===== src/rtl/apb_arb_pkg.sv =====
`default_nettype none
// ============================================================================
// Module   : apb_arb_pkg
// Brief    : Shared types, response codes and sizing helpers for the APB
//            request arbiter.
// Revision : 1.0 - initial release
// ============================================================================
package apb_arb_pkg;

  typedef enum logic [1:0] {
    IDLE   = 2'd0,
    SETUP  = 2'd1,
    ACCESS = 2'd2,
    RESP   = 2'd3
  } state_e;

  localparam logic RSP_OK  = 1'b0;
  localparam logic RSP_ERR = 1'b1;

  function automatic int clog2(input int value);
    int r;
    r = 0;
    for (int i = 0; i < 31; i++) begin
      if ((1 << i) < value) r = i + 1;
    end
    return r;
  endfunction

  // The counter must hold 0..TIMEOUT_CYCLES-1; keep at least one bit when disabled.
  function automatic int cnt_width(input int timeout_cycles);
    int w;
    w = clog2(timeout_cycles + 1);
    return (w < 1) ? 1 : w;
  endfunction

endpackage
`default_nettype wire


===== src/rtl/apb_rr_picker.sv =====
`default_nettype none
// ============================================================================
// Module   : apb_rr_picker
// Brief    : Combinational round-robin picker; first set request at or above
//            the pointer, wrapping modulo NUM_REQ.
// Revision : 1.0 - initial release
// ============================================================================
module apb_rr_picker
  import apb_arb_pkg::*;
#(
  parameter int NUM_REQ = 4,
  parameter int IDX_W   = (NUM_REQ > 1) ? clog2(NUM_REQ) : 1
) (
  input  logic [NUM_REQ-1:0] req_i,
  input  logic [IDX_W-1:0]   ptr_i,
  output logic [NUM_REQ-1:0] gnt_oh_o,
  output logic [IDX_W-1:0]   gnt_idx_o,
  output logic               any_o
);

  logic [IDX_W-1:0] cand;
  logic             found;

  always_comb begin
    gnt_oh_o  = '0;
    gnt_idx_o = '0;
    found     = 1'b0;
    cand      = '0;
    for (int k = 0; k < NUM_REQ; k++) begin
      cand = IDX_W'((int'(ptr_i) + k) % NUM_REQ);
      if (!found && req_i[cand]) begin
        found           = 1'b1;
        gnt_oh_o[cand]  = 1'b1;
        gnt_idx_o       = cand;
      end
    end
  end

  assign any_o = |req_i;

endmodule
`default_nettype wire


===== src/rtl/apb_req_arbiter.sv =====
`default_nettype none
// ============================================================================
// Module   : apb_req_arbiter
// Brief    : Round-robin arbiter sharing one APB master port between NUM_REQ
//            single-beat requesters, with PREADY wait states and timeout.
// Revision : 1.0 - initial release
// ============================================================================
module apb_req_arbiter #(
  parameter int NUM_REQ        = 4,
  parameter int ADDR_WIDTH     = 32,
  parameter int DATA_WIDTH     = 32,
  parameter int TIMEOUT_CYCLES = 256
) (
  input  logic                             ACLK,
  input  logic                             ARESET,
  input  logic [NUM_REQ-1:0]               REQ_VALID,
  output logic [NUM_REQ-1:0]               REQ_READY,
  input  logic [NUM_REQ-1:0]               REQ_WRITE,
  input  logic [NUM_REQ*ADDR_WIDTH-1:0]    REQ_ADDR,
  input  logic [NUM_REQ*DATA_WIDTH-1:0]    REQ_WDATA,
  output logic [NUM_REQ-1:0]               RSP_VALID,
  output logic [DATA_WIDTH-1:0]            RSP_RDATA,
  output logic                             RSP_ERR,
  output logic [ADDR_WIDTH-1:0]            PADDR,
  output logic [DATA_WIDTH-1:0]            PWDATA,
  output logic                             PWRITE,
  output logic                             PSEL,
  output logic                             PENABLE,
  input  logic [DATA_WIDTH-1:0]            PRDATA,
  input  logic                             PREADY,
  input  logic                             PSLVERR,
  output logic                             BUSY,
  output logic                             TIMEOUT
);

  import apb_arb_pkg::*;

  localparam int IDX_W = (NUM_REQ > 1) ? clog2(NUM_REQ) : 1;
  localparam int CNT_W = cnt_width(TIMEOUT_CYCLES);
  localparam logic [CNT_W-1:0] CNT_LAST =
      CNT_W'((TIMEOUT_CYCLES > 0) ? TIMEOUT_CYCLES - 1 : 0);

  state_e                 state_q, state_d;
  logic [IDX_W-1:0]       rr_q, rr_d;
  logic [NUM_REQ-1:0]     gnt_q, gnt_d;
  logic [CNT_W-1:0]       cnt_q, cnt_d;
  logic                   psel_q, psel_d;
  logic                   penable_q, penable_d;
  logic                   pwrite_q, pwrite_d;
  logic [ADDR_WIDTH-1:0]  paddr_q, paddr_d;
  logic [DATA_WIDTH-1:0]  pwdata_q, pwdata_d;
  logic [NUM_REQ-1:0]     rsp_valid_q, rsp_valid_d;
  logic [DATA_WIDTH-1:0]  rsp_rdata_q, rsp_rdata_d;
  logic                   rsp_err_q, rsp_err_d;
  logic                   timeout_q, timeout_d;

  logic [NUM_REQ-1:0]     pick_oh;
  logic [IDX_W-1:0]       pick_idx;
  logic                   pick_any;

  apb_rr_picker #(
    .NUM_REQ (NUM_REQ),
    .IDX_W   (IDX_W)
  ) u_picker (
    .req_i     (REQ_VALID),
    .ptr_i     (rr_q),
    .gnt_oh_o  (pick_oh),
    .gnt_idx_o (pick_idx),
    .any_o     (pick_any)
  );

  always_comb begin
    state_d     = state_q;
    rr_d        = rr_q;
    gnt_d       = gnt_q;
    cnt_d       = cnt_q;
    psel_d      = psel_q;
    penable_d   = penable_q;
    pwrite_d    = pwrite_q;
    paddr_d     = paddr_q;
    pwdata_d    = pwdata_q;
    rsp_valid_d = '0;
    rsp_rdata_d = '0;
    rsp_err_d   = RSP_OK;
    timeout_d   = 1'b0;
    REQ_READY   = '0;

    case (state_q)
      IDLE: begin
        // No accept while reset is held, so no handshake is lost to the reset.
        if (pick_any && !ARESET) begin
          REQ_READY = pick_oh;
          gnt_d     = pick_oh;
          paddr_d   = REQ_ADDR[pick_idx*ADDR_WIDTH +: ADDR_WIDTH];
          pwrite_d  = REQ_WRITE[pick_idx];
          pwdata_d  = REQ_WRITE[pick_idx] ? REQ_WDATA[pick_idx*DATA_WIDTH +: DATA_WIDTH]
                                          : '0;
          psel_d    = 1'b1;
          penable_d = 1'b0;
          rr_d      = (pick_idx == IDX_W'(NUM_REQ - 1)) ? '0 : pick_idx + 1'b1;
          state_d   = SETUP;
        end
      end
      SETUP: begin
        penable_d = 1'b1;
        cnt_d     = '0;
        state_d   = ACCESS;
      end
      ACCESS: begin
        if (PREADY) begin
          psel_d      = 1'b0;
          penable_d   = 1'b0;
          rsp_valid_d = gnt_q;
          rsp_rdata_d = pwrite_q ? '0 : PRDATA;
          rsp_err_d   = PSLVERR ? apb_arb_pkg::RSP_ERR : RSP_OK;
          state_d     = RESP;
        end else if ((TIMEOUT_CYCLES != 0) && (cnt_q == CNT_LAST)) begin
          psel_d      = 1'b0;
          penable_d   = 1'b0;
          rsp_valid_d = gnt_q;
          rsp_err_d   = apb_arb_pkg::RSP_ERR;
          timeout_d   = 1'b1;
          state_d     = RESP;
        end else if (TIMEOUT_CYCLES != 0) begin
          cnt_d = cnt_q + 1'b1;
        end
      end
      RESP: begin
        state_d = IDLE;
      end
      default: begin
        state_d = IDLE;
      end
    endcase
  end

  always_ff @(posedge ACLK) begin
    if (ARESET) begin
      state_q     <= IDLE;
      rr_q        <= '0;
      gnt_q       <= '0;
      cnt_q       <= '0;
      psel_q      <= 1'b0;
      penable_q   <= 1'b0;
      pwrite_q    <= 1'b0;
      paddr_q     <= '0;
      pwdata_q    <= '0;
      rsp_valid_q <= '0;
      rsp_rdata_q <= '0;
      rsp_err_q   <= 1'b0;
      timeout_q   <= 1'b0;
    end else begin
      state_q     <= state_d;
      rr_q        <= rr_d;
      gnt_q       <= gnt_d;
      cnt_q       <= cnt_d;
      psel_q      <= psel_d;
      penable_q   <= penable_d;
      pwrite_q    <= pwrite_d;
      paddr_q     <= paddr_d;
      pwdata_q    <= pwdata_d;
      rsp_valid_q <= rsp_valid_d;
      rsp_rdata_q <= rsp_rdata_d;
      rsp_err_q   <= rsp_err_d;
      timeout_q   <= timeout_d;
    end
  end

  assign PSEL      = psel_q;
  assign PENABLE   = penable_q;
  assign PWRITE    = pwrite_q;
  assign PADDR     = paddr_q;
  assign PWDATA    = pwdata_q;
  assign RSP_VALID = rsp_valid_q;
  assign RSP_RDATA = rsp_rdata_q;
  assign RSP_ERR   = rsp_err_q;
  assign TIMEOUT   = timeout_q;
  assign BUSY      = (state_q != IDLE);

endmodule
`default_nettype wire


===== config.mk =====
export PLATFORM = asap7
export DESIGN_NAME = apb_req_arbiter
export DESIGN_NICKNAME = d
export VERILOG_FILES = /design/src/rtl/apb_arb_pkg.sv /design/src/rtl/apb_rr_picker.sv /design/src/rtl/apb_req_arbiter.sv
export SDC_FILE = /design/constraint.sdc
export NUM_CORES = 1
export LEC_CHECK = 0
export BUFFER_PORTS_ARGS = -buffer_cell BUFx2_ASAP7_75t_R
export CORE_ASPECT_RATIO = 0.75
export CORE_UTILIZATION = 48
export CORNER = WC
export CTS_CLUSTER_DIAMETER = 15
export DETAILED_ROUTE_END_ITERATION = 12
export PLACE_DENSITY = 0.83
export SYNTH_ARGS = -nofsm -noshare
export SYNTH_HDL_FRONTEND = slang
export SYNTH_SLANG_ARGS = --single-unit

===== constraint.sdc =====
# times in ps, capacitances in fF
create_clock -name ACLK -period 540 [get_ports ACLK]
set_input_delay 54 -clock ACLK [delete_from_list [all_inputs] [get_ports ACLK]]
set_output_delay 54 -clock ACLK [all_outputs]
set_load 5 [all_outputs]

Word level (Yosys, flattened, before mapping)
Index checks and enable logic that the tools add are counted.

Logic and storage cells: 120. Latch bits: 0. Output and inout bits: 110. Memories: 0. Bits in writable memories: 0. Input bits: 300. Bits in read-only memories: 0. Flip-flop bits (word level): 122.

Bitwise logic cells: 5. Add/subtract/negate cells: 5. Div/mod/pow operators: 0. Multipliers: 0. Shifts and indexed selects: 2. Equality and inequality tests: 9. Mux-type cells: 51. Reductions and logical operators: 26. $lt $le $gt $ge: 9.

Operators with widths (number): $shiftx 128x8->32 (2); $mux 32 (1); $mux 4 (8); $mux 1 (19); $mux 9 (2); $pmux 9 s2 (1); $mux 2 (8); $lt 2x3->1 const B (5); $or 4x4->4 (3); $bmux 1 s2 (5); $add 9x1->9 const B (1); $eq 9x8->1 const B (1); $reduce_and 3->1 (3); $demux 1 s2 (4); $ge 2x1->1 const B (4); $logic_and 1x1->1 (8); $pmux 2 s4 (1); $reduce_or 4->1 (2); $eq 2x2->1 const B (3); $ne 2x2->1 const B (3); $reduce_bool 2->1 (3); $add 2x1->2 const B (2); $add 2x2->2 const B (2); $logic_not 1->1 (4); other kinds (10) (12).

Depth between registers and ports, before layout
Gate-level depths: netlist of the first run.

Word-level depth: 15. Depth in mapped cells: 9. Mapped depth without buffers: 6.

Hierarchy
From an unflattened synthesis of the first run, not the netlist that was laid out.

Cells, all modules: 973. Area total of the unflattened synthesis: 105.924 um^2.

Modules (own cells, without submodules): apb_req_arbiter (seq. area each 35.575 um^2, area an instance 102.045 um^2, times used 1, cells each 938); apb_rr_picker (seq. area each 0.000 um^2, area an instance 3.878 um^2, times used 1, cells each 35).

Worst setup path after synthesis of the first run
OpenSTA, ideal clock, no wires.

Kind: register -> register. Start point: register rr_q[0]. End point: register rr_q[1]. Library setup time: 8.2 ps. Cell stages (with the launch flop): 9. Data required time: 531.8 ps. Clock period less this slack: 472.2 ps. Slack: 67.8 ps. Arrival time: 464.0 ps. Cells stage by stage: DFFHQNx1 > AOI221x1 > OA21x2 > BUFx6f > BUFx6f > AND2x4 > OR3x1 > OA211x2 > BUFx3.

Cells in the longest elaborated chain, start to end: 14. Elaborated cells on any way between the ends: 27.

Ends and longest elaborated chain: start: declaration (RTL line apb_req_arbiter.sv:44) `logic [IDX_W-1:0] rr_q, rr_d;`; start signal: assignment (RTL line apb_req_arbiter.sv:154) `rr_q <= rr_d;`; parallel branches: the longest is 11 deep, another holds $add 2x1->2; $mux 2 * (RTL line apb_rr_picker.sv:31) `if (!found && req_i[cand]) begin`; $add 2x1->2 / $eq 2x2->1 (equally long branches) (RTL line apb_req_arbiter.sv:100) `rr_d = (pick_idx == IDX_W'(NUM_REQ - 1)) ? '0 : pick_idx + 1'b1;`; $mux 2 * (RTL line apb_req_arbiter.sv:100).

Mark *: on every way between the ends. The select of a mux whose other input is x is not followed. A chain may end at the register's enable or synchronous reset.

Worst setup path after layout of the first run
Start point: register rr_q[0]. End point: register paddr_q[24], in the netlist PADDR[24].

Cells in the longest elaborated chain, start to end: 13. Elaborated cells on any way between the ends: 25.

Ends and longest elaborated chain: parallel branches: the longest is 11 deep, another holds $add 2x1->2; $mux 2 * (RTL line apb_rr_picker.sv:31); $shiftx 128x8->32 * (RTL line apb_req_arbiter.sv:94) `paddr_d = REQ_ADDR[pick_idx*ADDR_WIDTH +: ADDR_WIDTH];`; end signal: assignment (RTL line apb_req_arbiter.sv:160) `paddr_q <= paddr_d;`; end: declaration (RTL line apb_req_arbiter.sv:50) `logic [ADDR_WIDTH-1:0] paddr_q, paddr_d;`.

Marks and branches as above.

==> metrics.txt, run 1 <==
clock tree from TritonCTS=built; Hold Vio Cnt, Final=0; register share of total power=31.2%; cells after synthesis=885; final setup violation count=0; maximum fanout along the worst path=21; leftover overflow at the end of global routing=0; Worst setup EP type=flip-flop; number of clock buffers inserted by TritonCTS=17; first drt pass iteration count=4; final worst-path cycle share=97.0%; # DRC=0; initial cell density of the core=48.8%; Post-Layout Cell Count=1444; most repeated cell in the gate-level netlist after synthesis=INVx1; most frequent cells after synthesis=155 x INVx1, 138 x AND3x1, 122 x DFFHQNx1, 83 x AO21x1, 72 x BUFx2; placement row count=46; post-layout min period=524 ps; detailed-route via count=10208; post-route design area=141 um^2; number of nets in the final layout=1639; Post-Route Utilization=67.9%; number of violations reported at the end of detailed-routing iteration 0=345; net count after synthesis=1185; x dimension of the die=18.8 um; CP startpoint kind=flip-flop; biggest area consumer among synthesized cells=DFFHQNx1; via-per-instance ratio=7.07; clock skew after layout=8.61 ps; fraction of power consumed by the clock network=27.3%; CTS H-tree lvls=4; Data required, critical path=653 ps; fraction of power spent switching nets=33.9%; total of max-cap violations=0; Cell Count Post-Placement=1293; die area=274 um^2; highest achievable clock rate=1.91 GHz; Placed Instance Area=126 um^2; synthesized cell area=101 um^2; TritonCTS Sinks=122; number of synthesis warnings=1; pin count of the biggest net entering global routing=75; outcome=finished, final reports clean; critical path type=flip-flop to flip-flop; first-pass GRT wire length=4680 um; predominant post-synthesis flop cell=DFFHQNx1; Worst-Margin Slew=211 ps; power after layout=879 uW; Synth async-reset ratio=0%; Worst Hold Class=input port to flip-flop; maximum buffer depth of the clock tree=2; number of pins exceeding their max-slew limit in the final report=0; share of layout cells above drive strength 1=52.5%; area delta synth->final=39.1%; power per unit of standard cell area=6230 nW/um^2; top post-synthesis cells by area=DFFHQNx1 35%, AND3x1 12%, AO21x1 7.2%; WL final=3180 um; clock transition at the registers of the reported paths=22 ps; arrival time at the worst endpoint=637 ps; total leakage power=1830 nW; buffer cell driving the clock tree root=BUFx4; global router's overall resource usage=13.5%; Pint=580 uW; average cell area after synthesis=0.115 um^2; number of input and output port buffers inserted=409; clock latency at the later pin of the worst-skew pair=122 ps; Core Footprint=208 um^2; top cell type's share of synthesized area=35.1%; switching power of the nets=298 uW; vias in the first global route=9488; number of antenna repair diodes=0; slew margin rel.=34.2%; worst-case vdd ir drop=2830 uV; boundary pin count=410; remaining antenna violation count after routing=0; Netlist cell types=28; combinational share of power=41.5%; sequential fraction of the synthesis area=35.1%; DP HPWL=2310 um; Routability Congestion=0.582; Vert. Die Dim=14.6 um; mean routed wirelength per cell=2.20 um; number of synthesized register bits=122
-- final cells by class --
| type | instances | area, um^2 |
|---|---|---|
| fillers | 1064 | 66.7 |
| well taps | 92 | 2.68 |
| inverters | 157 | 6.91 |
| clock inverters | 8 | 1.25 |
| clock buffers | 24 | 4.64 |
| repair buffers | 552 | 40.7 |
| multi-input cells | 489 | 49.4 |
| flip-flops and latches | 122 | 35.6 |
-- worst max-delay path: stages (launching register included) --
cell and delay [ps]:
DFFHQNx1 110, AOI221x1 65, BUFx2 47, BUFx2 62, OA211x2 69, AO21x1 35, AO222x2 60, BUFx2 31
AO21x1 29
-- cells in the final DEF (no fill, tap or decap), drive strengths merged --
cell     instances
OA21             3
AND3           138
AND5             1
OR3             39
AO32            32
OR4             38
AND2            44
NOR2             8
NAND3            1
OR5              1
AO222           32
AO31             1
AO21            83
OAI21            6
OA211           39
BUF            576
AOI221           2
AOI21            6
NAND2           10
OA221            1
DFFHQN         122
CKINVDC          2
INV            163
AO22             1
OR2              3
-- cells by family (layout without fill, tap and decap cells) --
kind of cell           Yosys count  in the layout  synth area share, %
buffers and inverters          274            741                 16.3
DFF                            122            122                 35.1
and+or+nand+nor                283            283                 25.2
AOI/OAI and AO/OA              206            206                 23.5
-- state kept, by name, summed over array words and instances, names as in the netlist --
register	cells
gnt_q	4
PADDR	32
RSP_VALID	4
PWRITE	1
TIMEOUT	1
PWDATA	32
RSP_RDATA	32
rr_q	2
PENABLE	1
cnt_q	9
RSP_ERR	1
state_q	2
PSEL	1
-- power by group through the flow --
stage,Sequential [mW],Clock [mW],Combinational [mW]
floorplan,0.279,0,0.286
global placement,0.281,0,0.338
detailed placement,0.281,0,0.340
CTS,0.274,0.242,0.349
global route,0.275,0.249,0.380
finish,0.274,0.240,0.365
-- metal layers --
layer | vias up | global-route usage (%) | wire, um
M1 | 3973 | - | -
M7 | - | 0 | 0
M5 | 2 | 6.13 | 228
M6 | 0 | 0 | 0
M2 | 5017 | 27.7 | 1020
M4 | 246 | 9.09 | 566
M3 | 970 | 23.8 | 1360
-- stage by stage --
stage	TNS (ps)	hold slack, ps	setup slack (ps)
final	0	7.30	16.4
after global routing	-0.0553	-0.191	-0.0553
after CTS	0	0.296	2.02
after detailed placement	0	82.6	50.0
after global placement	0	80.0	62.6
after floorplan	0	48.5	67.8
-- what timing repair did --
action,4_1_cts,5_1_grt
hold buffers,71,39
pin swaps,1,3
setup buffers,2,7
endpoints found under the setup margin,2,2
resized for setup,1,6
endpoints found under the hold margin,37,25
-- path summary, 6_finish.rpt --
kind	to	slack (ps)	depth (start not counted)	from
hold / removal	gnt_q[0]	7	3	REQ_VALID[0]
setup reg to reg	PADDR[24]	16	8	rr_q[0]
hold reg to reg	RSP_VALID[0]	83	1	gnt_q[0]
setup / recovery	PADDR[24]	16	8	rr_q[0]
No activity file was read; power rests on OpenSTA's default activity.
==> inputs of run 2 (changes only) <==
==> constraint.sdc (replaced) <==
# times in ps, capacitances in fF
create_clock -name ACLK -period 540 [get_ports ACLK]
set_input_delay 27 -clock ACLK [delete_from_list [all_inputs] [get_ports ACLK]]
set_output_delay 27 -clock ACLK [all_outputs]
set_load 5 [all_outputs]
==> metrics.txt, run 2 (synthesis results as in run 1) <==
Data required, critical path=641 ps (-13 ps); vias in the first global route=10204 (+7.5%); switching power of the nets=303 uW (+1.8%); Worst setup EP type=flip-flop; CTS H-tree lvls=4 (unchanged); detailed-route via count=10713 (+4.9%); most common library cell in the layout ignoring fill and taps=BUFx2; critical path's largest stage delay=113 ps (+3 ps); Core Footprint=208 um^2 (unchanged); combinational share of power=41.9% (+0.4 points); final setup violation count=0 (unchanged); power per unit of standard cell area=6110 nW/um^2 (-1.9%); outcome=finished, final reports clean; buffer cell driving the clock tree root=BUFx4; clock latency at the later pin of the worst-skew pair=123 ps (about the same); commonest cells after routing, fill and taps aside=634 x BUFx2, 154 x INVx1, 138 x AND3x1, 121 x DFFHQNx1, 83 x AO21x1; register share of total power=30.4% (-0.8 points); total of max-cap violations=0 (unchanged); remaining antenna violation count after routing=0 (unchanged); Pint=598 uW (+3.2%); highest achievable clock rate=1.91 GHz (+0.25%); fraction of power consumed by the clock network=27.7% (+0.4 points); number of input and output port buffers inserted=409 (unchanged); placement row count=46 (unchanged); die area=274 um^2 (unchanged); TritonCTS Sinks=122 (unchanged); final worst-path cycle share=96.7% (-0.24 points); slew margin rel.=37.9% (+3.7 points); arrival time at the worst endpoint=623 ps (-14 ps); Hold Vio Cnt, Final=0 (unchanged); x dimension of the die=18.8 um (unchanged); post-CTS setup repair buffer count=0 (-2); area delta synth->final=45.7%; Worst-Margin Slew=199 ps (-12.0 ps); pin count of the biggest net entering global routing=76 (+1.3%); global router's overall resource usage=14.2% (+0.75 points); # DRC=0 (unchanged); first-pass GRT wire length=4960 um (+6.0%); clock skew after layout=7.76 ps (-0.851 ps); initial cell density of the core=48.8% (unchanged); Worst path slowest cell=DFFHQNx1; number of nets in the final layout=1729 (+5.5%); number of violations reported at the end of detailed-routing iteration 0=246 (-29%); number of antenna repair diodes=0 (unchanged); clock transition at the registers of the reported paths=23 ps (+2 ps); Routability Congestion=0.583 (about the same); boundary pin count=410 (unchanged); CP startpoint kind=flip-flop; fraction of power spent switching nets=33.5% (-0.31 points); total leakage power=1950 nW (+7.0%); critical path type=flip-flop to flip-flop; final hold slack=5.37 ps (-1.93 ps); number of pins exceeding their max-slew limit in the final report=0 (unchanged); WL final=3360 um (+5.7%); share of layout cells above drive strength 1=55.5% (+3.0 points); Sum Neg Setup Slack=0 ps (unchanged); clock tree from TritonCTS=built; leftover overflow at the end of global routing=0 (unchanged); DP HPWL=2310 um (-0.15%); list of cells traversed by the critical path=AOI221x1, OAI21x1, BUFx2, AO21x1, AO222x2, BUFx2, AO21x1; post-layout min period=522 ps (-1.29 ps); first drt pass iteration count=4 (unchanged); Worst Hold Class=input port to flip-flop; worst-case vdd ir drop=2300 uV (-19%); maximum fanout along the worst path=22 (+4.8%); power after layout=903 uW (+2.7%); via-per-instance ratio=6.98 (-1.2%); Vert. Die Dim=14.6 um (unchanged); maximum buffer depth of the clock tree=2 (unchanged); mean routed wirelength per cell=2.19 um (-0.50%); number of clock buffers inserted by TritonCTS=17 (unchanged)
[run 2: path summary, 6_finish.rpt]
kind	from	endpoint	slack [ps]	depth (start not counted)
hold reg to reg	gnt_q[0]	RSP_VALID[0]	82	1
hold / removal	REQ_WDATA[110]	PWDATA[14]	5	4
setup reg to reg	rr_q[0]	PADDR[22]	18	7
setup / recovery	rr_q[0]	PADDR[22]	18	7
[run 2: layer usage]
layer  track usage [%]  vias to the layer above  routed length (um)
M2                28.3                     5268                1060
M3                26.7                     1033                1490
M6                   0                        0                   0
M5                6.49                        0                 246
M1                   -                     4153                   -
M7                   0                        -                   0
M4                8.58                      259                 562
[run 2: power groups by stage]
stage / registers (mW) / logic, mW / clock network (mW)
3_5_place_dp: 0.281 / 0.339 / 0
6_report: 0.275 / 0.379 / 0.250
2_1_floorplan: 0.279 / 0.286 / 0
4_1_cts: 0.274 / 0.371 / 0.252
3_3_place_gp: 0.281 / 0.336 / 0
5_1_grt: 0.276 / 0.393 / 0.259
[run 2: layout make-up]
class | instances | area, um^2
inverter | 157 | 6.91
sequential | 122 | 35.6
clock buffer | 23 | 4.84
fill | 1006 | 60.1
clock inverter | 9 | 1.06
timing repair buffer | 642 | 47.3
tap | 92 | 2.68
multi-input combinational | 489 | 49.5
[run 2: timing repair]
action,in CTS,in global routing
hold buffers,169,41
resized for setup,5,1
endpoints found under the hold margin,67,41
setup endpoints to repair,3,1
[run 2: stage by stage]
step | setup slack [ps] | area [um^2] | util (%) | std cells
final | 17.7 | 148 | 71.1 | 1534
after global routing | -0.942 | 148 | 71.1 | 1534
after CTS | 12.5 | 145 | 69.6 | 1493
after detailed placement | 47.0 | 126 | 60.8 | 1292
after global placement | 60.5 | 126 | 60.8 | 1292
after floorplan | 67.8 | 101 | - | 885
[run 2: critical path: cells and delay by family, from the launching register on]
kind	cells	cell delay, ps
buffers and inverters	2	122
AOI/OAI and AO/OA	5	257
DFF	1	113
==> inputs of run 3 (changes only) <==
Clock period 540 ps to 600 ps, I/O delays scaled along.
==> metrics.txt, run 3 (synthesis results as in run 1) <==
total leakage power=1910 nW (-2.5%); Core Footprint=208 um^2 (unchanged); M3 WL=1400 um (-6.2%); number of nets in the final layout=1700 (-1.7%); number of clock buffers inserted by TritonCTS=17 (unchanged); CP startpoint kind=flip-flop; area delta synth->final=43.1%; Post-Layout Cell Count=1505 (-1.9%); arrival time at the worst endpoint=538 ps (-85 ps); DP HPWL=2250 um (-2.5%); die area=274 um^2 (unchanged); final worst-path cycle share=94.7%; remaining antenna violation count after routing=0 (unchanged); maximum fanout along the worst path=44 (+100%); first drt pass iteration count=4 (unchanged); Cell Count Post-Placement=1284 (-0.62%); Register-to-Register Path Depth=7 (unchanged); number of antenna repair diodes=0 (unchanged); post-CTS setup repair buffer count=0 (unchanged); pin count of the biggest net entering global routing=75 (-1.3%); Routability Congestion=0.592 (+1.5%); critical path type=flip-flop to primary output; placement row count=46 (unchanged); vias in the first global route=9809 (-3.9%); final hold slack=6.09 ps (+0.721 ps); slew margin rel.=15.4% (-23 points); global router's overall resource usage=13.8% (-0.43 points); number of pins exceeding their max-slew limit in the final report=0 (unchanged); sequential cell area=35.6 um^2 (about the same); Fillers=1026 (+2.0%); worst-case vdd ir drop=2550 uV (+11%); detailed-route via count=10592 (-1.1%); maximum buffer depth of the clock tree=2 (unchanged); final setup violation count=0 (unchanged); power per unit of standard cell area=5450 nW/um^2 (-11%); Hold Vio Cnt, Final=0 (unchanged); M4 routed WL=571 um (+1.6%); Data required, critical path=570 ps (-71 ps); clock latency at the later pin of the worst-skew pair=125 ps (about the same); post-layout min period=568 ps; # DRC=0 (unchanged); worst slack at placement=113 ps (+66.5 ps); Vert. Die Dim=14.6 um (unchanged); Placed Instance Area=126 um^2 (-0.54%); clock transition at the registers of the reported paths=24 ps (about the same); commonest cells after routing, fill and taps aside=605 x BUFx2, 154 x INVx1, 138 x AND3x1, 122 x DFFHQNx1, 83 x AO21x1; clock skew after layout=10.1 ps (+2.38 ps); sum of routed wire segments on M2=1040 um (-1.7%); CTS H-tree lvls=4 (unchanged); R2R Setup Slk=70 ps (+52 ps); highest achievable clock rate=1.76 GHz; post-route design area=145 um^2 (-1.8%); first-pass GRT wire length=4790 um (-3.4%); mean routed wirelength per cell=2.16 um (-1.3%); boundary pin count=410 (unchanged); number of violations reported at the end of detailed-routing iteration 0=300 (+22%); final setup margin=31.9 ps (+14.2 ps); buffer cell driving the clock tree root=BUFx4; source of the worst hold timing path=REQ_ADDR[71]; leftover overflow at the end of global routing=0 (unchanged); outcome=finished, final reports clean; clock tree from TritonCTS=built; Worst Hold Class=input port to flip-flop; WHS Path Cells=4 (unchanged); Crit Reg-Reg Startpoint=rr_q[0]; share of layout cells above drive strength 1=54.6% (-0.98 points); via-per-instance ratio=7.04 (+0.78%); initial cell density of the core=48.8% (unchanged); number of input and output port buffers inserted=409 (unchanged); area used by multi-input combinational logic=49.4 um^2 (-0.12%); total of max-cap violations=0 (unchanged); Sum Neg Setup Slack=0 ps (unchanged); most common library cell in the layout ignoring fill and taps=BUFx2; Worst setup EP type=primary output; unrepaired setup endpoints after global routing=no; WL final=3250 um (-3.2%); capturing point of the worst reg2reg path=PADDR[16]; x dimension of the die=18.8 um (unchanged); Worst-Margin Slew=271 ps (+72.1 ps); Hold Path Sink=PADDR[7]; TritonCTS Sinks=122 (unchanged)
## run 3: cell types whose count changed in the layout (fill, tap and decap cells not counted), moves of 2 or more
| cell | before | now |
|---|---|---|
| BUFx5 | 2 | 4 |
| INVx6 | 1 | 3 |
| BUFx6f | 4 | 1 |
| BUFx2 | 634 | 605 |
| BUFx10 | 18 | 16 |
## run 3: layer usage
metal / GRT usage (%) / up-vias
M2: 28.1 / 5227
M7: 0 / -
M1: - / 4095
M4: 9.42 / 252
M3: 24.5 / 1016
M5: 6.31 / 2
M6: 0 / 0
## run 3: how the worst max path moves through the flow
stage,startpoint,to
6_report,rr_q[0],REQ_READY[2]
3_5_place_dp,rr_q[0],PADDR[3]
4_1_cts,rr_q[0],REQ_READY[2]
5_1_grt,rr_q[0],REQ_READY[2]
2_1_floorplan,rr_q[0],rr_q[1]
3_3_place_gp,REQ_VALID[1],PWDATA[2]
## run 3: cell type report
class / count / area share [%]
repair buffers: 613 / 31.0
clock buffers: 19 / 2.70
flip-flops and latches: 122 / 24.5
clock inverters: 13 / 1.17
well taps: 92 / 1.85
multi-input cells: 489 / 34.0
inverters: 157 / 4.76
## run 3: metrics by stage
step / power (mW) / utilization [%]
2_1_floorplan: 0.508 / -
3_3_place_gp: 0.555 / 60.5
3_5_place_dp: 0.556 / 60.5
4_1_cts: 0.788 / 69.1
5_1_grt: 0.815 / 69.8
6_report: 0.792 / 69.8
## run 3: critical path: stages, from the launching register on
cell and delay [ps]:
DFFHQNx1 112, AOI221x1 63, OAI21x1 49, BUFx5 87, AND3x1 51, BUFx2 45
## run 3: what timing repair did
item | in CTS | in global routing
gates resized for setup | 1 | 3
pin swaps | 0 | 0
setup endpoints to repair | 1 | 1
endpoints found under the hold margin | 70 | 22
hold buffers | 168 | 21
## run 3: where the power goes
part           internal [mW]  leakage [nW]  switching [mW]
Combinational          0.162          1480           0.172
Sequential             0.234           321          0.0129
Clock                  0.118           104          0.0906
